**src/rtl/jk_register_bank.sv**
```systemverilog
// jk_register_bank: WIDTH-bit flip-flop bank with run-time JK/D/T/SR mode, sync clear/set, enable and change statistics.
module jk_register_bank #(
    parameter int              WIDTH = 8,
    parameter int              CNT_W = 16,
    parameter logic [WIDTH-1:0] INIT = '0
) (
    input  logic             Clock,
    input  logic             reset,
    input  logic             en,
    input  logic [1:0]       mode,
    input  logic [WIDTH-1:0] J,
    input  logic [WIDTH-1:0] K,
    input  logic             sclr_n,
    input  logic             sset,
    input  logic             stat_clr,
    output logic [WIDTH-1:0] Q,
    output logic [WIDTH-1:0] Qbar,
    output logic             changed,
    output logic [CNT_W-1:0] chg_count,
    output logic             sr_err
);
    logic [WIDTH-1:0] q_q, q_d, qbar_q, upd;
    logic [CNT_W-1:0] cnt_q, cnt_d;
    logic             chg_q, chg_d, err_q, err_d;

    always_comb begin
        upd   = mode == 2'b00 ? (J & ~q_q) | (~K & q_q) :
                mode == 2'b01 ? J :
                mode == 2'b10 ? J ^ q_q :
                                (J & ~K) | (q_q & (J | ~K));
        q_d   = !sclr_n ? '0 : sset ? '1 : !en ? q_q : upd;
        chg_d = q_d != q_q;
        cnt_d = stat_clr ? '0 : (chg_d && cnt_q != '1) ? cnt_q + CNT_W'(1) : cnt_q;
        err_d = stat_clr ? 1'b0 : err_q | (sclr_n & ~sset & en & (mode == 2'b11) & |(J & K));
    end

    // Qbar is its own register loaded with ~q_d so it tracks Q on every edge.
    always_ff @(posedge Clock or posedge reset) begin
        if (reset) begin
            q_q    <= INIT;
            qbar_q <= ~INIT;
            chg_q  <= 1'b0;
            cnt_q  <= '0;
            err_q  <= 1'b0;
        end else begin
            q_q    <= q_d;
            qbar_q <= ~q_d;
            chg_q  <= chg_d;
            cnt_q  <= cnt_d;
            err_q  <= err_d;
        end
    end

    assign Q         = q_q;
    assign Qbar      = qbar_q;
    assign changed   = chg_q;
    assign chg_count = cnt_q;
    assign sr_err    = err_q;
endmodule

```
**config.mk**
```make
export PLATFORM = asap7
export DESIGN_NAME = jk_register_bank
export DESIGN_NICKNAME = d
export VERILOG_FILES = /design/src/rtl/jk_register_bank.sv
export SDC_FILE = /design/constraint.sdc
export NUM_CORES = 1
export LEC_CHECK = 0
export BUFFER_PORTS_ARGS = -buffer_cell BUFx3_ASAP7_75t_R
export CAP_MARGIN = 20
export CORE_MARGIN = 1.5
export CORE_UTILIZATION = 31
export CORNER = BC
export CTS_CLUSTER_SIZE = 25
export DETAILED_ROUTE_END_ITERATION = 8
export GPL_TIMING_DRIVEN = 0
export SETUP_SLACK_MARGIN = 40.0
export SYNTH_ARGS = -nofsm -noshare
export SYNTH_HDL_FRONTEND = slang
export SYNTH_SLANG_ARGS = --single-unit
```
**constraint.sdc**
```tcl
# times in ps, capacitances in fF
create_clock -name Clock -period 533 [get_ports Clock]
set_input_delay 53.3 -clock Clock [delete_from_list [all_inputs] [get_ports Clock]]
set_output_delay 53.3 -clock Clock [all_outputs]
set_load 0.5 [all_outputs]
```
==> results_tabular.tex, run 1 <==
\begin{tabular}{lr}
\hline
Metric & Value \\
\hline
\multicolumn{2}{l}{\textbf{Run status}} \\
Outcome & completed \\
\multicolumn{2}{l}{\textbf{STA}} \\
Tightest Pin Transition & 113 ps \\
Setup slack of the critical path after layout & between 200 and 300 ps \\
Fin crit share & between 50 and 60\% \\
Hold violation total from the final report & 0 \\
Unrepaired setup endpoints after global routing & no \\
Setup skew after layout & between 3 and 4 ps \\
Tightest slew margin relative to the limit & between 60\% and 70\% \\
Count of final setup violators & 0 \\
Final worst path period need & 275 ps \\
Number of slew-limit violations in the final report & 0 \\
Highest achievable clock rate & 3.64 GHz \\
Total Negative Setup Slacks & 0 ps \\
\multicolumn{2}{l}{\textbf{Routing}} \\
DRC Markers & 0 \\
ANT nets after route & 0 \\
TritonRoute pass-1 iters & 3 \\
Detailed Route Iter0 Violations & 72 \\
Total Routed Length & just under 900 µm \\
Via count of the routed design & a little under 3000 \\
Post-DR wirelength/cell & around 1.9 µm \\
Ratio of routed vias to standard cells & roughly 6.4 \\
\multicolumn{2}{l}{\textbf{Logic synthesis}} \\
Cell area after technology mapping & 36.0 µm² \\
Synth Area per Inst & $\sim$0.12 µm² \\
Number of cells produced by synthesis & between 200 and 300 \\
Sequential-to-total area share from yosys stat & roughly 36\% \\
Synth warn & 1 \\
Count of cell types in the netlist & 35 \\
Synthesized-area fraction occupied by ao, oa, aoi and oai cells & about a quarter \\
Share of flip-flops with an asynchronous set or reset & between 90\% and 100\% \\
Primary flip-flop cell chosen by synthesis mapping & DFFASRHQNx1\_ASAP7\_75t\_R \\
Dominant combinational cell family by area after synthesis & compound AO/OA/AOI/OAI gates \\
Number of synthesized register bits & 34 \\
Fraction of the mapped netlist area in adder cells & 0\% \\
Xor/xnor cell area share of the yosys netlist & less than 1\% \\
Share of synthesized cell area in and, or, nand and nor gates & roughly 26\% \\
\multicolumn{2}{l}{\textbf{Finish}} \\
Combined flip-flop and latch cell area & between 10 and 15 µm² \\
Number of antenna diodes & 0 \\
Total area of multi-input combinational cells & around 19 µm² \\
Final standard cell utilization of the core & 40.2\% \\
Layout overhead on the synthesized area & 26.3\% \\
Most frequent standard cell in the layout excluding fill and tap cells & INVx1\_ASAP7\_75t\_R \\
Share of layout cells above drive strength 1 & about a third \\
Area of all placed cells without fillers & roughly 46 µm² \\
Commonest cells after routing, fill and taps aside & INVx1\_ASAP7\_75t\_R, BUFx3\_ASAP7\_75t\_R, DFFASRHQNx1\_ASAP7\_75t\_R, TIEHIx1\_ASAP7\_75t\_R, AO21x1\_ASAP7\_75t\_R \\
Nets & a little over 400 \\
Number of filler instances in the final layout & about 620 \\
\multicolumn{2}{l}{\textbf{Floorplanning}} \\
Starting density of the core & 31.9\% \\
Core area & 113 µm² \\
Number of top-level design ports & between 50 and 60 \\
Horizontal die dimension & approximately 14 µm \\
Area of the die & $\sim$190 µm² \\
Site Rows & 39 \\
Die Y & 13.8 µm \\
\multicolumn{2}{l}{\textbf{Power and ir drop}} \\
Worst vdd rail ir drop & approximately 0.0014 V \\
Total power after layout & approximately 0.20 mW \\
Pleak & between 20 and 25 nW \\
Areal power density over the cells & about 4500 mW/mm² \\
\multicolumn{2}{l}{\textbf{Worst setup path}} \\
Most common cell on crit path & OR4x1\_ASAP7\_75t\_R \\
Kind of start point of the critical path & flop \\
Cell chain of the critical path & OR4x1, OR4x1, OR4x1, OR2x2, OR4x1, OA21x2, BUFx4f, NAND2x1, AND3x1 \\
Required @ worst endpoint & 563 ps \\
Delay of the slowest critical-path stage & 54 ps \\
Cell type of the slowest stage on the worst timing path & DFFASRHQNx1\_ASAP7\_75t\_R \\
Worst Path Buf+Inv & 1 \\
Maximum fanout along the worst path & 10 \\
Cell family contributing the most delay on the critical path & simple AND/OR/NAND/NOR gates \\
WP data arrival & between 300 and 400 ps \\
Critical path start-end classification & reg2reg \\
Endpoint type of the worst setup path & flop \\
\multicolumn{2}{l}{\textbf{GRT}} \\
Tot GR Track Use & 5.64\% \\
Largest net degree at the start of global routing & 35 \\
First-pass GRT wire length & $\sim$1.4 mm \\
Overflow left after global routing & 0 \\
Via count of the first global-routing pass & between 2000 and 3000 \\
\multicolumn{2}{l}{\textbf{Clock tree}} \\
Number of buffers on the longest clock path & 2 \\
CTS H-Tree Depth & 2 \\
Total CTS buffers & 5 \\
Clk root buf & BUFx4\_ASAP7\_75t\_R \\
TritonCTS clock tree & built \\
Clock transition at the register clock pins on the worst setup and hold paths after CTS & 17 ps \\
Worst-Skew Late Latency & roughly 43 ps \\
CTS sink count & 34 \\
Setup Buffers After CTS & 0 \\
CTS-repair resized insts & 0 \\
Number of hold buffers added after cts & 0 \\
\multicolumn{2}{l}{\textbf{Placed design}} \\
Placement-stage worst setup slack & between 200 and 250 ps \\
Port-buffer cells & 54 \\
Area after DPL & around 44 µm² \\
Estimated wirelength of the detail-placed design & approximately 690 µm \\
Global placement routability congestion & approximately 0.52 \\
\multicolumn{2}{l}{\textbf{Worst hold path}} \\
Classification of the worst-slack hold path & in2async \\
\multicolumn{2}{l}{\textbf{Run}} \\
Number of max-cap violations & 0 \\
\hline
\end{tabular}
==> state kept, by name, indices dropped and copies added, names as in the netlist <==
name       count
Q              8
sr_err         1
changed        1
chg_count     16
Qbar           8
==> metrics by stage <==
stage	hold slack (ps)	instances
final	34.7	464
after CTS	34.7	463
after global placement	46.5	455
after detailed placement	48.3	455
after global routing	34.5	464
after floorplan	44.3	323
==> cell families (layout without fill, tap and decap cells) <==
logic type / Yosys count / count (layout)
other: 1 / 34
XOR/XNOR: 1 / 1
flip-flops: 34 / 34
AO/OA/AOI/OAI: 79 / 79
AND/OR/NAND/NOR: 102 / 102
buffers and inverters: 73 / 136
==> worst paths after layout <==
| check | from | slack [ps] | endpoint | cells past startpoint |
|---|---|---|---|---|
| max reg2reg | chg_count[3] | 258 | chg_count[13] | 9 |
| min | reset | 35 | Q[4] | 2 |
| min reg2reg | chg_count[3] | 47 | chg_count[3] | 1 |
| min in group Clock | stat_clr | 35 | chg_count[3] | 3 |
| max in group asynchronous | reset | 431 | Qbar[2] | 3 |
| max | chg_count[3] | 258 | chg_count[13] | 9 |
==> cell usage after synthesis (3+ instances only) <==
| library cell | number | area [µm²] |
|---|---|---|
| AND2x2_ASAP7_75t_R | 9 | 0.787 |
| AND4x1_ASAP7_75t_R | 4 | 0.408 |
| OAI21x1_ASAP7_75t_R | 6 | 0.700 |
| AO32x1_ASAP7_75t_R | 4 | 0.467 |
| AND5x1_ASAP7_75t_R | 3 | 0.350 |
| OR2x2_ASAP7_75t_R | 9 | 0.787 |
| NOR2x1_ASAP7_75t_R | 17 | 1.49 |
| OR3x1_ASAP7_75t_R | 12 | 1.05 |
| OR4x1_ASAP7_75t_R | 11 | 1.12 |
| AND3x1_ASAP7_75t_R | 21 | 1.84 |
| OA211x2_ASAP7_75t_R | 6 | 0.700 |
| DFFASRHQNx1_ASAP7_75t_R | 34 | 12.9 |
| AO21x2_ASAP7_75t_R | 3 | 0.306 |
| AOI21x1_ASAP7_75t_R | 5 | 0.583 |
| BUFx3_ASAP7_75t_R | 4 | 0.350 |
| INVx1_ASAP7_75t_R | 59 | 2.58 |
| AO31x2_ASAP7_75t_R | 5 | 1.17 |
| BUFx6f_ASAP7_75t_R | 4 | 0.583 |
| AO221x1_ASAP7_75t_R | 3 | 0.437 |
| NAND2x1_ASAP7_75t_R | 14 | 1.22 |
| OA31x2_ASAP7_75t_R | 3 | 0.656 |
| AO22x1_ASAP7_75t_R | 5 | 0.656 |
| AO21x1_ASAP7_75t_R | 24 | 2.10 |
| OA21x2_ASAP7_75t_R | 11 | 1.12 |
| BUFx2_ASAP7_75t_R | 4 | 0.292 |
==> metal layers <==
layer	track usage [%]	routed length, µm	vias to the layer above
M3	10.7	407	164
M6	0	0	0
M1	-	-	1140
M5	1.18	18	0
M7	0	0	-
M4	2.44	86	29
M2	13.2	361	1644
==> final cells by class <==
| cell class | instances | share of cell area [%] |
|---|---|---|
| plain buffers | 13 | 2.95 |
| inverters | 60 | 5.83 |
| multi-input cells | 182 | 42.0 |
| repair buffers | 55 | 11.0 |
| clock inverters | 3 | 0.545 |
| well taps | 78 | 5.00 |
| tie cells | 34 | 3.27 |
| clock buffers | 5 | 1.12 |
| flip-flops and latches | 34 | 28.3 |
==> report_power, final <==
group	switching [mW]	total, mW	leakage [nW]	internal [mW]
Combinational	0.0331	0.0654	19.3	0.0323
Sequential	0.00438	0.0756	3.74	0.0713
Clock	0.0376	0.0635	0.560	0.0260
Total	0.0750	0.205	23.6	0.130
Note: power is estimated with default switching activity, not from simulation.
==> run 2, diff against run 1 <==
==> constraint.sdc (replaced) <==
# times in ps, capacitances in fF
create_clock -name Clock -period 280 [get_ports Clock]
set_input_delay 28 -clock Clock [delete_from_list [all_inputs] [get_ports Clock]]
set_output_delay 28 -clock Clock [all_outputs]
set_load 0.5 [all_outputs]
==> run 2 against run 1 <==
Against the previous run:
- combinational power rose by 97%
- power rose by 110%
- wire length rose by 1.3%
- register-to-register slack got worse by 230 ps
- via count fell by 0.64%
- utilization rose by 0.79 points
- global-route usage barely moved
==> results_tabular.tex, run 2 (synthesized netlist as in run 1, its figures left out) <==
\begin{tabular}{lr}
\hline
Metric & Value \\
\hline
\multicolumn{2}{l}{\textbf{Floorplanning}} \\
Die Y & 13.8 µm (unchanged) \\
Site Rows & 39 (unchanged) \\
Number of top-level design ports & 58 (unchanged) \\
Core area & 113 µm² (unchanged) \\
Starting density of the core & 31.9\% (unchanged) \\
Area of the die & 190 µm² (unchanged) \\
Horizontal die dimension & 13.8 µm (unchanged) \\
\multicolumn{2}{l}{\textbf{STA}} \\
Count of final setup violators & 0 (unchanged) \\
Unrepaired setup endpoints after global routing & yes \\
Setup skew after layout & 2.93 ps (-0.162 ps) \\
Number of slew-limit violations in the final report & 0 (unchanged) \\
Tightest Pin Transition & 126 ps (+12.7 ps) \\
Hold violation total from the final report & 0 (unchanged) \\
Total Negative Setup Slacks & 0 ps (unchanged) \\
Highest achievable clock rate & 4.01 GHz (+10\%) \\
Fin crit share & 89.0\% (+37 points) \\
Tightest slew margin relative to the limit & 60.8\% (-4.0 points) \\
Final worst path period need & 249 ps (-25.3 ps) \\
\multicolumn{2}{l}{\textbf{Routing}} \\
ANT nets after route & 0 (unchanged) \\
Via count of the routed design & 2958 (-0.64\%) \\
Ratio of routed vias to standard cells & 6.31 (-1.7\%) \\
Detailed-routed wire length on M4 & 100 µm (+16\%) \\
Post-DR wirelength/cell & 1.89 µm (+0.18\%) \\
Detailed Route Iter0 Violations & 65 (-9.7\%) \\
Total Routed Length & 885 µm (+1.3\%) \\
Routed length on M3 & 416 µm (+2.2\%) \\
DRC Markers & 0 (unchanged) \\
TritonRoute pass-1 iters & 4 (+1) \\
Highest Signal Layer & M5 \\
DRT M2 WL & 354 µm (-1.9\%) \\
\multicolumn{2}{l}{\textbf{Finish}} \\
Largest register FFs & 16 (unchanged) \\
Most frequent standard cell in the layout excluding fill and tap cells & BUFx3\_ASAP7\_75t\_R \\
Layout overhead on the synthesized area & 28.7\% \\
Number of antenna diodes & 0 (unchanged) \\
Commonest cells after routing, fill and taps aside & BUFx3\_ASAP7\_75t\_R, INVx1\_ASAP7\_75t\_R, DFFASRHQNx1\_ASAP7\_75t\_R, TIEHIx1\_ASAP7\_75t\_R, AO21x1\_ASAP7\_75t\_R \\
Share of layout cells above drive strength 1 & 34.3\% (+1.4 points) \\
Final standard cell utilization of the core & 41.0\% (+0.79 points) \\
Nets & 414 (+1.2\%) \\
\multicolumn{2}{l}{\textbf{Clock tree}} \\
CTS sink count & 34 (unchanged) \\
Worst-Skew Late Latency & 42 ps (about the same) \\
Number of buffers on the longest clock path & 2 (unchanged) \\
Clock transition at the register clock pins on the worst setup and hold paths after CTS & 17 ps (about the same) \\
Total CTS buffers & 5 (unchanged) \\
CTS H-Tree Depth & 2 (unchanged) \\
Number of hold buffers added after cts & 0 (unchanged) \\
TritonCTS clock tree & built \\
Clk root buf & BUFx4\_ASAP7\_75t\_R \\
\multicolumn{2}{l}{\textbf{Placed design}} \\
Port-buffer cells & 54 (unchanged) \\
Global placement routability congestion & 0.524 (-0.17\%) \\
Estimated wirelength of the detail-placed design & 694 µm (+0.78\%) \\
\multicolumn{2}{l}{\textbf{Power and ir drop}} \\
Worst vdd rail ir drop & 0.00249 V (+82\%) \\
Areal power density over the cells & 9170 mW/mm² (+100\%) \\
Pleak & 24.8 nW (+4.9\%) \\
\multicolumn{2}{l}{\textbf{Worst setup path}} \\
Worst Path Buf+Inv & 1 (unchanged) \\
Critical path start-end classification & reg2reg \\
Cell type of the slowest stage on the worst timing path & DFFASRHQNx1\_ASAP7\_75t\_R \\
Cell family contributing the most delay on the critical path & simple AND/OR/NAND/NOR gates \\
Most common cell on crit path & OR4x1\_ASAP7\_75t\_R \\
Delay of the slowest critical-path stage & 45 ps (-9 ps) \\
WP data arrival & 279 ps (-25 ps) \\
Kind of start point of the critical path & flop \\
Required @ worst endpoint & 310 ps (-253 ps) \\
Maximum fanout along the worst path & 10 (unchanged) \\
Cell chain of the critical path & OR4x1, OR4x1, OR4x1, OR2x2, OR4x1, OA21x2, BUFx6f, AO21x1, AOI21x1 \\
Endpoint type of the worst setup path & flop \\
\multicolumn{2}{l}{\textbf{Run}} \\
Number of max-cap violations & 0 (unchanged) \\
\multicolumn{2}{l}{\textbf{GRT}} \\
First-pass GRT wire length & 1.43 mm (+1.1\%) \\
Tot GR Track Use & 5.69\% (+0.049 points) \\
Overflow left after global routing & 0 (unchanged) \\
Via count of the first global-routing pass & 2733 (+0.77\%) \\
Largest net degree at the start of global routing & 35 (unchanged) \\
\multicolumn{2}{l}{\textbf{Run status}} \\
Outcome & completed \\
\multicolumn{2}{l}{\textbf{Worst hold path}} \\
Classification of the worst-slack hold path & in2reg \\
\hline
\end{tabular}
## run 2: final cells by class
cell class | instances | area, µm²
plain buffers | 13 | 1.37
clock inverters | 1 | 0.0875
tie cells | 34 | 1.49
fillers | 641 | 66.8
inverters | 60 | 2.65
flip-flops and latches | 34 | 12.9
multi-input cells | 182 | 19.3
well taps | 78 | 2.27
repair buffers | 60 | 5.42
clock buffers | 7 | 0.919
## run 2: routing by layer
| metal | vias up | GRT usage [%] |
|---|---|---|
| M1 | 1150 | - |
| M2 | 1628 | 13.1 |
| M3 | 156 | 11.0 |
| M4 | 24 | 2.73 |
| M5 | 0 | 0.906 |
| M6 | 0 | 0 |
| M7 | - | 0 |
## run 2: report_power, final
group	switching [mW]	leakage (nW)	internal, mW	total [mW]
combinational	0.0648	20.2	0.0639	0.129
clock	0.0691	0.826	0.0849	0.154
sequential	0.00706	3.74	0.136	0.143
## run 2: per-stage QoR
step / std cells / total power, mW / setup WS [ps] / hold WS (ps) / instance area (µm²)
after floorplan: 323 / 0.233 / 33.5 / 43.8 / 37.6
after global placement: 455 / 0.271 / 14.7 / 45.9 / 44.6
after detailed placement: 455 / 0.271 / 14.5 / 46.7 / 44.6
after CTS: 468 / 0.428 / 30.8 / 9.89 / 46.1
after global routing: 469 / 0.443 / 25.2 / 10.0 / 46.4
final: 469 / 0.426 / 30.8 / 10.9 / 46.4
## run 2: final timing paths
check | start | endpoint | slack (ps) | cells after the start
setup / recovery | chg_count[2] | chg_count[3] | 31 | 9
min in group asynchronous | reset | chg_count[5] | 14 | 2
hold reg to reg | sr_err | sr_err | 52 | 2
setup reg to reg | chg_count[2] | chg_count[3] | 31 | 9
max in group asynchronous | reset | Qbar[5] | 195 | 3
hold / removal | stat_clr | chg_count[3] | 11 | 3
## run 2: timing repair
action / in CTS / in global routing
cloned: 0 / 0
pin swaps: 0 / 0
endpoints found under the hold margin: 0 / 0
endpoints found under the setup margin: 15 / 15
resized for setup: 0 / 1
setup buffers: 5 / 0
## run 2: worst reg2reg max path, stage delays in order, from the launching register on
cell and delay [ps]:
DFFASRHQNx1_ASAP7_75t_R 45, OR4x1_ASAP7_75t_R 31, OR4x1_ASAP7_75t_R 27, OR4x1_ASAP7_75t_R 27, OR2x2_ASAP7_75t_R 20, OR4x1_ASAP7_75t_R 23, OA21x2_ASAP7_75t_R 16, BUFx6f_ASAP7_75t_R 18
AO21x1_ASAP7_75t_R 22, AOI21x1_ASAP7_75t_R 9
==> run 3, diff against run 2 <==
==> constraint.sdc (replaced) <==
# times in ps, capacitances in fF
create_clock -name Clock -period 210 [get_ports Clock]
set_input_delay 21 -clock Clock [delete_from_list [all_inputs] [get_ports Clock]]
set_output_delay 21 -clock Clock [all_outputs]
set_load 0.5 [all_outputs]
==> run 3 against run 2 <==
Against the previous run:
- the flow now finishes with violations (setup timing)
- final area fell by 0.28%
- non-clock buffer count increased by 1
- register-to-register slack lost 75 ps
- maximum frequency down 2.0%
- wire length is 1.9% higher
- sequential share of layout area grew 0.079 points
- final cell count grew 0.21%
- clock power increased by 13%
- clock-buffer cell count down 1
- die area did not move
- first-iteration DRC count is 1.5% higher
- critical endpoint is now chg_count[13]
==> results_tabular.tex, run 3 (synthesized netlist as in run 1, its figures left out) <==
\begin{tabular}{lr}
\hline
Metric & Value \\
\hline
\multicolumn{2}{l}{\textbf{Floorplanning}} \\
Core area & 113 µm² (unchanged) \\
Die Y & 13.8 µm (unchanged) \\
Number of top-level design ports & 58 (unchanged) \\
Horizontal die dimension & 13.8 µm (unchanged) \\
Starting density of the core & 31.9\% (unchanged) \\
Area of the die & 190 µm² (unchanged) \\
Site Rows & 39 (unchanged) \\
\multicolumn{2}{l}{\textbf{STA}} \\
Fin crit share & 121\% (+32 points) \\
Final worst path period need & 254 ps (+5.16 ps) \\
Number of slew-limit violations in the final report & 0 (unchanged) \\
Count of final setup violators & 16 (+16) \\
Setup skew after layout & 2.47 ps (-0.453 ps) \\
Highest achievable clock rate & 3.93 GHz (-2.0\%) \\
Tightest Pin Transition & 129 ps (+3.53 ps) \\
Hold violation total from the final report & 0 (unchanged) \\
Unrepaired setup endpoints after global routing & yes \\
Setup slack of the critical path after layout & -44.4 ps (-75.2 ps) \\
Tightest slew margin relative to the limit & 59.7\% (-1.1 points) \\
\multicolumn{2}{l}{\textbf{Placed design}} \\
Port-buffer cells & 54 (unchanged) \\
Estimated wirelength of the detail-placed design & 696 µm (+0.33\%) \\
Placement-stage worst setup slack & -51.5 ps (-66.0 ps) \\
Global placement routability congestion & 0.523 (-0.23\%) \\
Area after DPL & 44.6 µm² (unchanged) \\
\multicolumn{2}{l}{\textbf{GRT}} \\
Overflow left after global routing & 0 (unchanged) \\
Via count of the first global-routing pass & 2783 (+1.8\%) \\
First-pass GRT wire length & 1.40 mm (-1.8\%) \\
Tot GR Track Use & 5.61\% (-0.073 points) \\
Largest net degree at the start of global routing & 35 (unchanged) \\
\multicolumn{2}{l}{\textbf{Worst hold path}} \\
Launch instance of the worst min-delay path & stat\_clr \\
Classification of the worst-slack hold path & in2reg \\
\multicolumn{2}{l}{\textbf{Routing}} \\
ANT nets after route & 0 (unchanged) \\
Via count of the routed design & 3011 (+1.8\%) \\
Post-DR wirelength/cell & 1.92 µm (+1.7\%) \\
Detailed-routed wire length on M4 & 98 µm (-2.0\%) \\
TritonRoute pass-1 iters & 2 (-2) \\
DRT M2 WL & 351 µm (-0.85\%) \\
Detailed Route Iter0 Violations & 66 (+1.5\%) \\
DRC Markers & 0 (unchanged) \\
Routed length on M3 & 437 µm (+5.0\%) \\
Total Routed Length & 902 µm (+1.9\%) \\
Ratio of routed vias to standard cells & 6.41 (+1.6\%) \\
\multicolumn{2}{l}{\textbf{Clock tree}} \\
CTS sink count & 34 (unchanged) \\
Total CTS buffers & 5 (unchanged) \\
Clk root buf & BUFx4\_ASAP7\_75t\_R \\
Clock transition at the register clock pins on the worst setup and hold paths after CTS & 17 ps (about the same) \\
TritonCTS clock tree & built \\
Number of buffers on the longest clock path & 2 (unchanged) \\
Worst-Skew Late Latency & 42 ps (about the same) \\
CTS H-Tree Depth & 2 (unchanged) \\
Number of hold buffers added after cts & 0 (unchanged) \\
\multicolumn{2}{l}{\textbf{Finish}} \\
Largest register FFs & 16 (unchanged) \\
Area of all placed cells without fillers & 46.3 µm² (-0.28\%) \\
Share of layout cells above drive strength 1 & 34.7\% (+0.42 points) \\
Commonest cells after routing, fill and taps aside & BUFx3\_ASAP7\_75t\_R, INVx1\_ASAP7\_75t\_R, DFFASRHQNx1\_ASAP7\_75t\_R, TIEHIx1\_ASAP7\_75t\_R, AO21x1\_ASAP7\_75t\_R \\
Number of antenna diodes & 0 (unchanged) \\
Nets & 415 (+0.24\%) \\
Most frequent standard cell in the layout excluding fill and tap cells & BUFx3\_ASAP7\_75t\_R \\
Layout overhead on the synthesized area & 28.4\% \\
\multicolumn{2}{l}{\textbf{Power and ir drop}} \\
Pleak & 24.5 nW (-0.92\%) \\
Areal power density over the cells & 11600 mW/mm² (+27\%) \\
Total power after layout & 0.538 mW (+26\%) \\
Worst vdd rail ir drop & 0.00331 V (+33\%) \\
\multicolumn{2}{l}{\textbf{Worst setup path}} \\
Kind of start point of the critical path & flop \\
Crit path from & chg\_count[2] \\
Required @ worst endpoint & 238 ps (-71 ps) \\
WP data arrival & 283 ps (+4 ps) \\
RR Startpoint & chg\_count[2] \\
Maximum fanout along the worst path & 10 (unchanged) \\
Critical path start-end classification & reg2reg \\
Endpoint type of the worst setup path & flop \\
\multicolumn{2}{l}{\textbf{Run status}} \\
Outcome & complete, but fails checks \\
Violations in the final reports & setup timing \\
\multicolumn{2}{l}{\textbf{Run}} \\
Number of max-cap violations & 0 (unchanged) \\
\hline
\end{tabular}
run 3: worst paths after layout:
path                            slack [ps]            end  cells after the start
worst min-delay path                     4   chg_count[0]                      3
worst min register to register          50         sr_err                      2
worst max register to register         -44  chg_count[13]                      9
min in group asynchronous                5   chg_count[1]                      2
max in group asynchronous              133        Qbar[5]                      3
worst max-delay path                   -44  chg_count[13]                      9
run 3: area by class of cell:
cell class / count / area [µm²]
fill: 640 / 66.9
multi-input combinational: 182 / 19.2
sequential: 34 / 12.9
timing repair buffer: 61 / 5.51
inverter: 60 / 2.65
tap: 78 / 2.27
tie: 34 / 1.49
buffer: 13 / 1.37
clock buffer: 6 / 0.685
clock inverter: 2 / 0.146
run 3: power breakdown:
group	switching, mW	internal [mW]
logic	0.0879	0.0862
registers	0.00911	0.181
clock network	0.0907	0.0833
total	0.188	0.350
run 3: metal layers:
layer,track usage (%),share of wire (%),up-vias
M3,11.3,48,174
M7,0,0,-
M1,-,-,1152
M2,12.5,39,1663
M4,2.56,11,22
M6,0,0,0
M5,0.948,1.6,0
run 3: timing repair:
action                     CTS  global route
pin swaps                    6             3
resized for setup            1             0
setup endpoints to repair   17            17
setup buffers                6             0
run 3: metrics by stage:
step / TNS (ps) / util (%) / instances / hold WS, ps
detailed placement: -768 / 39.4 / 455 / 47.1
global placement: -724 / 39.4 / 455 / 45.5
floorplan: -494 / - / 323 / 37.2
finish: -633 / 40.9 / 470 / 4.20
CTS: -634 / 40.7 / 469 / 3.19
global route: -757 / 40.9 / 470 / 2.29
run 3: critical path: stages (launching register included):
cell and delay, ps:
DFFASRHQNx1_ASAP7_75t_R 48, OR4x1_ASAP7_75t_R 30, OR4x1_ASAP7_75t_R 28, OR4x1_ASAP7_75t_R 27, OR2x2_ASAP7_75t_R 20, OR4x1_ASAP7_75t_R 23
OA21x2_ASAP7_75t_R 16, BUFx6f_ASAP7_75t_R 18, NAND2x2_ASAP7_75t_R 9, AND3x1_ASAP7_75t_R 19
